===== config.mk =====
export PLATFORM = asap7
export DESIGN_NAME = wb_stage
export DESIGN_NICKNAME = d
export VERILOG_FILES = /design/src/rtl/wb_stage_pkg.sv /design/src/rtl/wb_fifo.sv /design/src/rtl/wb_stage.sv
export SDC_FILE = /design/constraint.sdc
export NUM_CORES = 1
export LEC_CHECK = 0
export ABC_AREA = 1
export BUFFER_PORTS_ARGS = -buffer_cell BUFx2_ASAP7_75t_R
export CORE_ASPECT_RATIO = 1.5
export CORE_UTILIZATION = 30
export CORNER = TC
export DETAILED_ROUTE_END_ITERATION = 10
export PLACE_DENSITY = 0.49
export REMOVE_ABC_BUFFERS = 1
export SETUP_SLACK_MARGIN = 40.0
export SLEW_MARGIN = 20
export SYNTH_ARGS = -nofsm -noshare
export SYNTH_HDL_FRONTEND = slang
export SYNTH_SLANG_ARGS = --single-unit

===== constraint.sdc =====
# times in ps, capacitances in fF
create_clock -name clk -period 395 [get_ports clk]
set_input_delay 79 -clock clk [delete_from_list [all_inputs] [get_ports clk]]
set_output_delay 79 -clock clk [all_outputs]
set_load 2 [all_outputs]

===== src/rtl/wb_stage_pkg.sv =====
// Shared defaults and payload typedef for the writeback stage.
// Holds no logic; imported by wb_stage and wb_fifo.
package wb_stage_pkg;

    localparam int DEF_DATA_WIDTH    = 32;
    localparam int DEF_ROB_SIZE      = 4;
    localparam int DEF_DEST_REG_SIZE = 3;
    localparam int DEF_CTRL_WIDTH    = 6;

    // ctrl value the execute arbiter emits on cycles with no real result
    localparam logic [DEF_CTRL_WIDTH-1:0] CTRL_IDLE = '0;

    typedef struct packed {
        logic [DEF_DATA_WIDTH-1:0]    data;
        logic                         pred;
        logic [DEF_CTRL_WIDTH-1:0]    ctrl;
        logic [DEF_DEST_REG_SIZE-1:0] dest;
        logic [DEF_ROB_SIZE-1:0]      rob_entry;
    } wb_entry;

endpackage


===== src/rtl/wb_fifo.sv =====
// In-order result buffer: DEPTH entries, power-of-two pointers wrapping naturally.
// Latency: written entry visible at head one cycle after push.
// Backpressure: push ignored when full, pop ignored when empty; clear empties it.
module wb_fifo
    import wb_stage_pkg::*;
#(
    parameter int WIDTH = $bits(wb_entry),
    parameter int DEPTH = 4
) (
    input  logic                   clk,
    input  logic                   reset,
    input  logic                   clear,
    input  logic                   push,
    input  logic [WIDTH-1:0]       push_data,
    input  logic                   pop,
    output logic [WIDTH-1:0]       head_data,
    output logic [$clog2(DEPTH):0] occupancy,
    output logic                   full,
    output logic                   empty
);

    localparam int AW = $clog2(DEPTH);

    logic [WIDTH-1:0] mem [DEPTH];
    logic [AW-1:0]    head;
    logic [AW-1:0]    tail;
    logic             do_push;
    logic             do_pop;

    assign full      = (occupancy == (AW+1)'(DEPTH));
    assign empty     = (occupancy == '0);
    assign do_push   = push && !full;
    assign do_pop    = pop && !empty;
    assign head_data = mem[head];

    always_ff @(posedge clk) begin
        if (reset || clear) begin
            head      <= '0;
            tail      <= '0;
            occupancy <= '0;
        end else begin
            if (do_push) tail <= tail + 1'b1;
            if (do_pop)  head <= head + 1'b1;
            case ({do_push, do_pop})
                2'b10:   occupancy <= occupancy + 1'b1;
                2'b01:   occupancy <= occupancy - 1'b1;
                default: occupancy <= occupancy;
            endcase
        end
    end

    // storage needs no reset: unread slots are never visible outside wb_stage
    always_ff @(posedge clk) begin
        if (do_push && !clear && !reset) mem[tail] <= push_data;
    end

endmodule


===== src/rtl/wb_stage.sv =====
// Writeback stage: filters idle results, buffers them in order for the ROB.
// Latency: 1 cycle via FIFO; 0 cycles when WB_BYPASS_EN is defined and the buffer is empty.
// Backpressure: ex_ready = buffer not full (registered); payload held while rob_wr_ready low.
module wb_stage
    import wb_stage_pkg::*;
#(
    parameter int DATA_WIDTH    = DEF_DATA_WIDTH,
    parameter int ROB_SIZE      = DEF_ROB_SIZE,
    parameter int DEST_REG_SIZE = DEF_DEST_REG_SIZE,
    parameter int CTRL_WIDTH    = DEF_CTRL_WIDTH,
    parameter int DEPTH         = 4
) (
    input  logic                     clk,
    input  logic                     reset,
    input  logic                     flush,
    input  logic                     ex_valid,
    input  logic [DATA_WIDTH-1:0]    ex_data,
    input  logic                     ex_pred,
    input  logic [CTRL_WIDTH-1:0]    ex_ctrl,
    input  logic [DEST_REG_SIZE-1:0] ex_dest_reg,
    input  logic [ROB_SIZE-1:0]      ex_rob_entry,
    output logic                     ex_ready,
    output logic                     rob_wr_valid,
    input  logic                     rob_wr_ready,
    output logic [DATA_WIDTH-1:0]    rob_wr_data,
    output logic                     rob_wr_pred,
    output logic [CTRL_WIDTH-1:0]    rob_wr_ctrl,
    output logic [DEST_REG_SIZE-1:0] rob_wr_dest,
    output logic [ROB_SIZE-1:0]      rob_wr_entry,
    output logic [$clog2(DEPTH):0]   occupancy
);

    typedef struct packed {
        logic [DATA_WIDTH-1:0]    data;
        logic                     pred;
        logic [CTRL_WIDTH-1:0]    ctrl;
        logic [DEST_REG_SIZE-1:0] dest;
        logic [ROB_SIZE-1:0]      rob_entry;
    } entry_t;

    entry_t ex_entry;
    entry_t head_entry;
    entry_t out_entry;
    logic   is_work;
    logic   bypass;
    logic   push;
    logic   pop;
    logic   fifo_full;
    logic   fifo_empty;

    assign ex_entry = '{data: ex_data, pred: ex_pred, ctrl: ex_ctrl,
                        dest: ex_dest_reg, rob_entry: ex_rob_entry};

    assign is_work  = ex_valid && (ex_ctrl != CTRL_WIDTH'(CTRL_IDLE));
    assign ex_ready = !fifo_full;

`ifdef WB_BYPASS_EN
    assign bypass = fifo_empty && is_work && !flush;
`else
    assign bypass = 1'b0;
`endif

    // a bypassed result the ROB takes this cycle must not also be buffered
    assign push = is_work && ex_ready && !flush && !(bypass && rob_wr_ready);
    assign pop  = !fifo_empty && rob_wr_ready;

    wb_fifo #(
        .WIDTH ($bits(entry_t)),
        .DEPTH (DEPTH)
    ) u_fifo (
        .clk       (clk),
        .reset     (reset),
        .clear     (flush),
        .push      (push),
        .push_data (ex_entry),
        .pop       (pop),
        .head_data (head_entry),
        .occupancy (occupancy),
        .full      (fifo_full),
        .empty     (fifo_empty)
    );

    assign rob_wr_valid = !fifo_empty || bypass;

    // payload reads zero whenever nothing is offered, including straight after reset
    always_comb begin
        out_entry = '0;
        if (!fifo_empty) begin
            out_entry = head_entry;
        end else if (bypass) begin
            out_entry = ex_entry;
        end
    end

    assign rob_wr_data  = out_entry.data;
    assign rob_wr_pred  = out_entry.pred;
    assign rob_wr_ctrl  = out_entry.ctrl;
    assign rob_wr_dest  = out_entry.dest;
    assign rob_wr_entry = out_entry.rob_entry;

endmodule


==> results.json, run 1 <==
{
  "outcome": "finished clean",
  "drive_gt1_share_pct": 31.24,
  "finalCritPeriodShare_pct": 98.98,
  "path_buf_inv": 4,
  "switchingPower_uw": 413.3,
  "internal-power_uw": 1245,
  "finalSetupTns_ps": 0,
  "r2r_setup_slack_ps": 57,
  "power.share.clock_pct": 41.5,
  "yosysSeqAreaShare_pct": 35.28,
  "p_sw_share_pct": 24.92,
  "crit_chain": "BUFx6f, BUFx3, INVx5, AO21x1, AO21x1, AOI21x1, BUFx2",
  "critPathCaptureType": "output port",
  "rsz0062_at_grt": "true",
  "fmaxAchievable_mhz": 2558,
  "maxSlewViolCount": 0,
  "p_leak_uw": 0.1768,
  "crit_slowest_cell": "DFFHQNx3",
  "min_path_type": "input port to register",
  "place_inst": 1472,
  "first_iter_violations": 167,
  "first_pass_iters": 4,
  "comb_power_share_pct": 16.6,
  "seq_area_um2": 56.35,
  "yosys.area.top_type": "DFFHQNx1",
  "core_um2": 527.7,
  "synthToLayoutAreaGrowth_pct": 12.71,
  "die_y_um": 30.24,
  "insertedDiodeCount": 0,
  "ioPinCount": 102,
  "m3_wirelength_um": 2211,
  "worstPathRequired_ps": 316,
  "max_stage_delay_ps": 71,
  "synth_seq_cells": 193,
  "start_util_pct": 30.23,
  "cts.sinks": 193,
  "tightest_slew_ps": 246.5,
  "hold_viol": 0,
  "drc_errors": 0,
  "critical_path_class": "register to output port",
  "multi_input_area_um2": 87.28,
  "final.fill_count": 2526,
  "grt-ovfl-total": 0,
  "clk_pin_slew_worst_paths_ps": 16,
  "grt_pass1_vias": 10640,
  "cts_root_buffer": "BUFx8",
  "finalSetupViolations": 0,
  "port_buffers": 101,
  "seqPwrFrac_pct": 41.9,
  "die_w_um": 20.83,
  "cp_top_family": "buffers and inverters",
  "final_cells": 1527,
  "cts_buffers": 17,
  "relSlewSlack_pct": 22.95,
  "path_depth": 7,
  "num_rows": 104,
  "synth_top_area_share_pct": 35.28,
  "yosys.cell_types.count": 25,
  "holdPathStages": 3,
  "ctsHoldBuffers": 0,
  "dp_hpwl_um": 2348,
  "globalplace.congestion": 0.5241,
  "via_count": 11550,
  "syn_avg_cell_area_um2": 0.1266,
  "final_nets": 1357,
  "arrival_ps": 312,
  "htreeDepth": 4,
  "critPathMostFrequentCell": "AO21x1",
  "wl_m2_um": 1771,
  "totalWireLength_um": 4309,
  "startpoint_type": "register",
  "cts_buffer_depth": 2,
  "drv_cap": 0,
  "viasPerCell": 7.565,
  "finalCriticalPeriod_ps": 391.0,
  "total_power_uw": 1658,
  "cp_max_fo": 6,
  "die_area_um2": 629.8,
  "grt_usage_pct": 8.129,
  "yosysWarningCount": 1,
  "synthCells": 1260,
  "ir_drop_v": 0.004174,
  "cts_tree": "built",
  "ff2ff_path_depth": 9,
  "detail-route-antenna-nets": 0,
  "dr_wl_m4_um": 254,
  "powerDensity_mw_per_mm2": 9224,
  "clock_latency_ps": 82,
  "final_cell_area_um2": 179.8,
  "place_area_um2": 165.7,
  "synth_area_leaders": "DFFHQNx1 (35%), AO21x1 (10%), OA21x2 (9.1%), AND4x1 (8.9%), NOR2x2 (5.9%)",
  "wl_per_cell_um": 2.822,
  "grt_max_degree": 85,
  "post_synth_instance_area_um2": 159.5,
  "grt_pass1_wl_um": 6307,
  "fin_skew_ps": 6.948
}
[registers in the layout, indices dropped and copies added, names as in the netlist, named ones only]
signal,count
u_fifo.head,2
u_fifo.mem,184
u_fifo.occupancy,3
u_fifo.tail,2
[power groups by stage]
stage	logic, uW	registers [uW]	clock network (uW)
final	275	694	689
after global routing	289	697	711
after CTS	274	695	694
after detailed placement	268	712	0
after global placement	267	711	0
after floorplan	216	711	0
[synth_stat cells, drive strengths merged]
library cell	number
OAI21	51
AOI21	49
INV	113
AO21	186
OA21	143
NAND2	53
AND2	2
AND3	3
AND4	139
NAND3	51
DFFHQN	193
NOR2	148
BUF	126
OR3	3
[worst paths after layout]
check / endpoint / from
worst min-delay path: u_fifo.mem[3][4] / ex_dest_reg[0]
worst max-delay path: rob_wr_ctrl[3] / register
worst min register to register: u_fifo.mem[3][17] / u_fifo.mem[3][17]
worst max register to register: u_fifo.mem[0][32] / u_fifo.occupancy[0]
[timing repair]
item	4_1_cts	5_1_grt
resized for setup	52	36
gates cloned	8	4
setup buffers	9	2
pin swaps	6	6
endpoints found under the setup margin	46	47
[metal layers]
layer | share of wire [%] | vias to the layer above | track usage (%)
M1 | - | 4407 | -
M2 | 41 | 6551 | 18.70
M3 | 51 | 532 | 17.24
M4 | 5.9 | 61 | 1.672
M5 | 1.6 | 0 | 1.609
M6 | 0 | 0 | 0
M7 | 0 | - | 0
[cells in the final DEF, fill, tap and decap left out, drive strengths merged]
cell / synthesis / layout
DFFHQN: 193 / 193
AO21: 186 / 186
BUF: 126 / 179
NOR2: 148 / 148
OA21: 143 / 143
AND4: 139 / 139
INV: 113 / 119
NAND2: 53 / 53
OAI21: 51 / 51
NAND3: 51 / 51
AOI21: 49 / 49
AND3: 3 / 3
OR3: 3 / 3
AND2: 2 / 2
[worst register-to-register path, stage by stage, from the launching register on]
cell      delay, ps
DFFHQNx1         63
NAND2x2          20
INVx2            17
AOI21x1          23
NAND2x2          30
INVx4            18
NAND2x2          45
BUFx3            63
OA21x2           40
NOR2x2           10
[through the flow]
step	hold WS (ps)	utilization, %	worst slack, ps
4_1_cts	22.52	33.76	2.047
2_1_floorplan	61.42	-	-779.5
6_report	24.85	34.07	4.023
5_1_grt	21.68	34.07	-6.849
3_3_place_gp	62.69	31.40	40.36
3_5_place_dp	62.93	31.40	38.39
[cells by family after synthesis]
| family | share of synthesized area [%] |
|---|---|
| AOI/OAI and AO/OA | 26.66 |
| buffers and inverters | 10.00 |
| DFF | 35.28 |
| and+or+nand+nor | 28.05 |
[cell type report]
type                    count  share of cell area [%]
flip-flops and latches    193                   31.35
repair buffers            150                   8.938
multi-input cells         828                   48.55
inverters                 113                   2.928
repair inverters            3                  0.1703
clock inverters             3                  0.1217
well taps                 208                   3.374
clock buffers              29                   4.574
Power figures use the tool's default switching activity.
==> run 2: changes to the inputs <==
- CORE_ASPECT_RATIO: 1.5 -> 0.6
- GPL_ROUTABILITY_DRIVEN: not set -> 0
==> run 2 against run 1 <==
  * Clock skew up 1.6 ps
  * Global-route usage up 0.35 points
  * Fmax up 0.85%
  * Cell count down 2.7%
  * Combinational power up 2%
  * Largest cell class unchanged
  * Worst setup slack better by 3.3 ps
  * Die area up 0.18%
  * Routed wire length up 3.1%
  * Clock power down 7.8%
  * Critical path depth unchanged
  * Largest power group unchanged
  * Sequential cell count unchanged
  * Core utilization up 0.26 points
==> results.json, run 2 (synthesized netlist as in run 1, its figures left out) <==
{
  "outcome": "finished clean",
  "grt_max_degree": 117,
  "seq_area_um2": 56.34,
  "htreeDepth": 4,
  "drv_cap": 0,
  "final_cell_area_um2": 178.9,
  "holdPathEnd": "u_fifo.mem[3][31]",
  "multi_input_area_um2": 87.42,
  "largest_reg_flops": 184,
  "die_w_um": 31.77,
  "rsz0062_at_grt": "true",
  "cp_max_fo": 7,
  "p_leak_uw": 0.1789,
  "cts_root_buffer": "BUFx8",
  "powerDensity_mw_per_mm2": 8995,
  "detail-route-antenna-nets": 0,
  "m3_wirelength_um": 1935,
  "start_util_pct": 30.60,
  "most-common-layout-cells": "DFFHQNx1 (190), AO21x1 (186), OA21x2 (143), AND4x1 (139), INVx1 (103)",
  "ir_drop_v": 0.004084,
  "startpoint_type": "register",
  "finalSetupViolations": 0,
  "maxSlewViolCount": 0,
  "wl_per_cell_um": 2.989,
  "ff2ff_path_depth": 8,
  "regMostFlops": "u_fifo.mem",
  "relSlewSlack_pct": 31.47,
  "critPathMostFrequentCell": "AO21x1",
  "dr_wl_m4_um": 274,
  "crit_chain": "BUFx6f, INVx11, BUFx12f, AO21x1, AO21x1, AOI21x1, BUFx3",
  "fin_skew_ps": 8.592,
  "dp_hpwl_um": 2352,
  "cts_buffers": 17,
  "final.fill_count": 2452,
  "place_ws_ps": 30.07,
  "grt_pass1_vias": 10690,
  "final_cells": 1486,
  "rr_startpoint": "u_fifo.occupancy[1]",
  "place_area_um2": 164.4,
  "hp-start": "ex_data[17]",
  "crit_slowest_cell": "DFFHQNx3",
  "reg_top3": "u_fifo.mem x184, u_fifo.occupancy x3",
  "critical_path_class": "register to output port",
  "finalCritPeriodShare_pct": 98.15,
  "arrival_ps": 309,
  "cts_tree": "built",
  "r2r_setup_slack_ps": 37,
  "wl_m2_um": 2105,
  "holdPathStages": 3,
  "finalCriticalPeriod_ps": 387.7,
  "clock_latency_ps": 82,
  "first_iter_violations": 239,
  "num_rows": 65,
  "hold_viol": 0,
  "core_um2": 521.2,
  "die_area_um2": 630.9,
  "min_path_type": "input port to register",
  "port_buffers": 101,
  "grt_usage_pct": 8.479,
  "insertedDiodeCount": 0,
  "layout_commonest_cell": "DFFHQNx1",
  "cts_buffer_depth": 2,
  "worstPathRequired_ps": 316,
  "ctsHoldBuffers": 0,
  "fmaxAchievable_mhz": 2579,
  "via_count": 11750,
  "tightest_slew_ps": 219.3,
  "drc_errors": 0,
  "ioPinCount": 102,
  "rr_endpoint": "u_fifo.mem[1][38]",
  "synthToLayoutAreaGrowth_pct": 12.18,
  "totalWireLength_um": 4441,
  "drive_gt1_share_pct": 31.44,
  "cts.sinks": 193,
  "layout_setup_ws_ps": 7.312,
  "place_inst": 1427,
  "die_y_um": 19.86,
  "final_nets": 1363,
  "viasPerCell": 7.907,
  "grt_pass1_wl_um": 6489,
  "max_stage_delay_ps": 72,
  "critPathCaptureType": "output port",
  "clk_pin_slew_worst_paths_ps": 14,
  "grt-ovfl-total": 0,
  "first_pass_iters": 4
}
[run 2: per-stage QoR]
step	util [%]	hold WS [ps]	power, uW	TNS (ps)
2_1_floorplan	-	61.42	926.7	-108935
3_3_place_gp	31.54	62.62	980.6	0
3_5_place_dp	31.54	63.15	981.5	0
4_1_cts	34.20	21.92	1614	0
5_1_grt	34.33	22.44	1647	-5.802
6_report	34.33	24.67	1609	0
[run 2: worst max path at each step]
stage                                   end           start
after global placement    u_fifo.mem[1][42]      ex_ctrl[2]
final                       rob_wr_data[18]        register
after CTS                    rob_wr_data[2]        register
after global routing        rob_wr_data[18]        register
after detailed placement   u_fifo.mem[0][5]      ex_ctrl[2]
after floorplan            u_fifo.mem[2][0]  u_fifo.tail[0]
[run 2: layer usage]
| layer | vias to the layer above | share of wire (%) | GRT usage, % |
|---|---|---|---|
| M1 | 4418 | - | - |
| M2 | 6681 | 47 | 22.05 |
| M3 | 551 | 44 | 15.48 |
| M4 | 100 | 6.2 | 1.841 |
| M5 | 0 | 2.8 | 1.976 |
| M6 | 0 | 0 | 0 |
| M7 | - | 0 | 0 |
[run 2: critical path, delay by kind of cell (launching register included)]
kind	cells	cell delay, ps
flip-flops	1	72
buffers and inverters	4	90
AO/OA/AOI/OAI	3	63
[run 2: repair_timing]
| action | 4_1_cts | 5_1_grt |
|---|---|---|
| setup buffers | 10 | 0 |
| hold endpoints to repair | 0 | 0 |
| endpoints found under the setup margin | 56 | 135 |
| pin swaps | 13 | 9 |
| resized for setup | 96 | 4 |
| gates cloned | 16 | 3 |
[run 2: final cells by class]
type,instances,share of cell area [%]
clock buffers,26,4.034
clock inverters,4,0.2037
inverters,113,2.974
multi-input cells,829,48.86
flip-flops and latches,193,31.49
well taps,163,2.656
repair buffers,154,9.575
repair inverters,4,0.2119
[run 2: power breakdown]
part | switching, uW | internal [uW]
Clock | 245 | 390
Sequential | 27.9 | 667
Combinational | 146 | 135
==> run 3: changes to the inputs <==
- CORE_UTILIZATION: 30 -> 61
- PLACE_DENSITY: 0.49 -> 0.84
==> run 3 against run 2 <==
  * Largest cell class unchanged
  * Worst setup slack improved by 0.062 ps
  * Critical path type unchanged
  * Global-route usage rose by 4.4 points
  * Clock skew down 2.9 ps
  * Critical path depth is 2 lower
  * Sequential power fell by 0.6%
  * Clock-buffer cell count down 3
==> results.json, run 3 (synthesized netlist as in run 1, its figures left out) <==
{
  "total_power_uw": 1505,
  "outcome": "finished clean",
  "tightest_slew_ps": 196.5,
  "drc_errors": 0,
  "cts_root_buffer": "BUFx4",
  "hold_viol": 0,
  "cts_buffer_depth": 2,
  "totalWireLength_um": 3557,
  "cp_top_family": "flip-flops",
  "min_path_type": "input port to register",
  "grt_pass1_wl_um": 5473,
  "holdPathStages": 3,
  "clk_pin_slew_worst_paths_ps": 21,
  "first_iter_violations": 262,
  "reg_top3": "u_fifo.mem x184, u_fifo.occupancy x3",
  "insertedDiodeCount": 0,
  "htreeDepth": 4,
  "ir_drop_v": 0.005240,
  "die_w_um": 22.88,
  "r2r_setup_slack_ps": 48,
  "synthToLayoutAreaGrowth_pct": 8.940,
  "start_util_pct": 61.61,
  "path_buf_inv": 2,
  "die_y_um": 14.53,
  "fin_skew_ps": 5.731,
  "p_leak_uw": 0.1714,
  "powerDensity_mw_per_mm2": 8659,
  "ioPinCount": 102,
  "crit_slowest_cell": "DFFHQNx2",
  "hp-start": "ex_data[27]",
  "cts.sinks": 193,
  "ff2ff_path_depth": 9,
  "maxSlewViolCount": 0,
  "clock_latency_ps": 88,
  "layout_commonest_cell": "DFFHQNx1",
  "first_pass_iters": 4,
  "rr_startpoint": "u_fifo.occupancy[0]",
  "place_area_um2": 162.0,
  "grt_max_degree": 112,
  "grt_pass1_vias": 10340,
  "fmaxAchievable_mhz": 2580,
  "cts_buffers": 17,
  "cts_tree": "built",
  "holdPathEnd": "u_fifo.mem[3][41]",
  "critPathMostFrequentCell": "AO21x1",
  "viasPerCell": 8.296,
  "drive_gt1_share_pct": 31.08,
  "grt-ovfl-total": 0,
  "arrival_ps": 309,
  "cp_max_fo": 23,
  "crit_chain": "BUFx16f, AO21x1, AO21x1, AOI21x1, BUFx3",
  "regMostFlops": "u_fifo.mem",
  "rsz0062_at_grt": "true",
  "die_area_um2": 332.3,
  "worstPathRequired_ps": 316,
  "critical_path_class": "register to output port",
  "relSlewSlack_pct": 38.58,
  "port_buffers": 101,
  "via_count": 11680,
  "max_stage_delay_ps": 80,
  "largest_reg_flops": 184,
  "detail-route-antenna-nets": 0,
  "drv_cap": 0,
  "rr_endpoint": "u_fifo.mem[2][17]",
  "final_cell_area_um2": 173.8,
  "dp_hpwl_um": 1937,
  "grt_usage_pct": 12.89,
  "core_um2": 258.9,
  "final_util_pct": 67.12,
  "whs_ps": 16.72,
  "wl_per_cell_um": 2.526,
  "final.fill_count": 1276,
  "finalCriticalPeriod_ps": 387.6,
  "most-common-layout-cells": "DFFHQNx1 (190), AO21x1 (186), OA21x2 (143), AND4x1 (139), INVx1 (103)",
  "final_nets": 1354,
  "finalCritPeriodShare_pct": 98.13,
  "finalSetupViolations": 0,
  "num_rows": 46,
  "startpoint_type": "register",
  "critPathCaptureType": "output port"
}
[run 3: changes by cell type in the layout (fill, tap and decap cells not counted), moves of 2 or more]
cell and change:
BUFx16f -19, BUFx10 +14, BUFx4f -3, BUFx8 -3, INVx3 +2, INVx8 +2
[run 3: what timing repair did]
item,in CTS,in global routing
cloned,11,2
hold endpoints to repair,0,0
resized for setup,87,22
hold buffers,0,0
setup buffers,9,2
setup endpoints to repair,47,48
pin swaps,2,15
[run 3: power breakdown]
part | internal [uW] | switching [uW]
sequential | 662 | 28.3
combinational | 133 | 142
clock | 304 | 235
[run 3: how the worst max path moves through the flow]
| stage | slack, ps | cells after the start | endpoint | startpoint |
|---|---|---|---|---|
| floorplan | -780 | 5 | u_fifo.mem[2][0] | u_fifo.tail[0] |
| detailed placement | 43 | 9 | u_fifo.mem[2][17] | ex_ctrl[0] |
| CTS | 11 | 5 | rob_wr_data[5] | u_fifo.occupancy[1] |
| global placement | 45 | 9 | u_fifo.mem[1][38] | ex_ctrl[0] |
| global route | -0.8 | 7 | rob_wr_data[2] | register |
| finish | 7 | 5 | rob_wr_data[17] | register |
[run 3: metrics by stage]
stage / std cells / worst slack [ps] / setup TNS, ps
2_1_floorplan: 1134 / -779.5 / -108935
3_3_place_gp: 1352 / 44.98 / 0
3_5_place_dp: 1352 / 43.36 / 0
4_1_cts: 1404 / 11.41 / 0
5_1_grt: 1408 / -0.8112 / -0.9251
6_report: 1408 / 7.374 / 0
[run 3: layer usage]
metal	share of wire (%)	wire length (um)	vias to the layer above	GRT usage (%)
M7	0	0	-	0
M6	0	0	0	0
M5	2.1	74	0	2.521
M4	14	508	96	3.266
M3	46	1650	892	24.03
M2	37	1323	6291	32.94
M1	-	-	4402	-
[run 3: area by class of cell]
class / instances / area (um2) / area share, %
well taps: 92 / 2.683 / 1.544
clock inverters: 9 / 0.9185 / 0.5286
flip-flops and latches: 193 / 56.32 / 32.41
inverters: 113 / 5.293 / 3.046
clock buffers: 23 / 5.395 / 3.105
repair inverters: 2 / 0.1604 / 0.09230
multi-input cells: 829 / 87.42 / 50.31
repair buffers: 147 / 15.57 / 8.961
[run 3: worst reg2reg max path, stage by stage (launching register included)]
cell and delay [ps]:
DFFHQNx1 64, NAND2x2 27, BUFx3 23, INVx2 10
AOI21x1 29, NAND2x2 22, INVx4 23, BUFx4f 44
AND4x1 84, NOR2x2 14
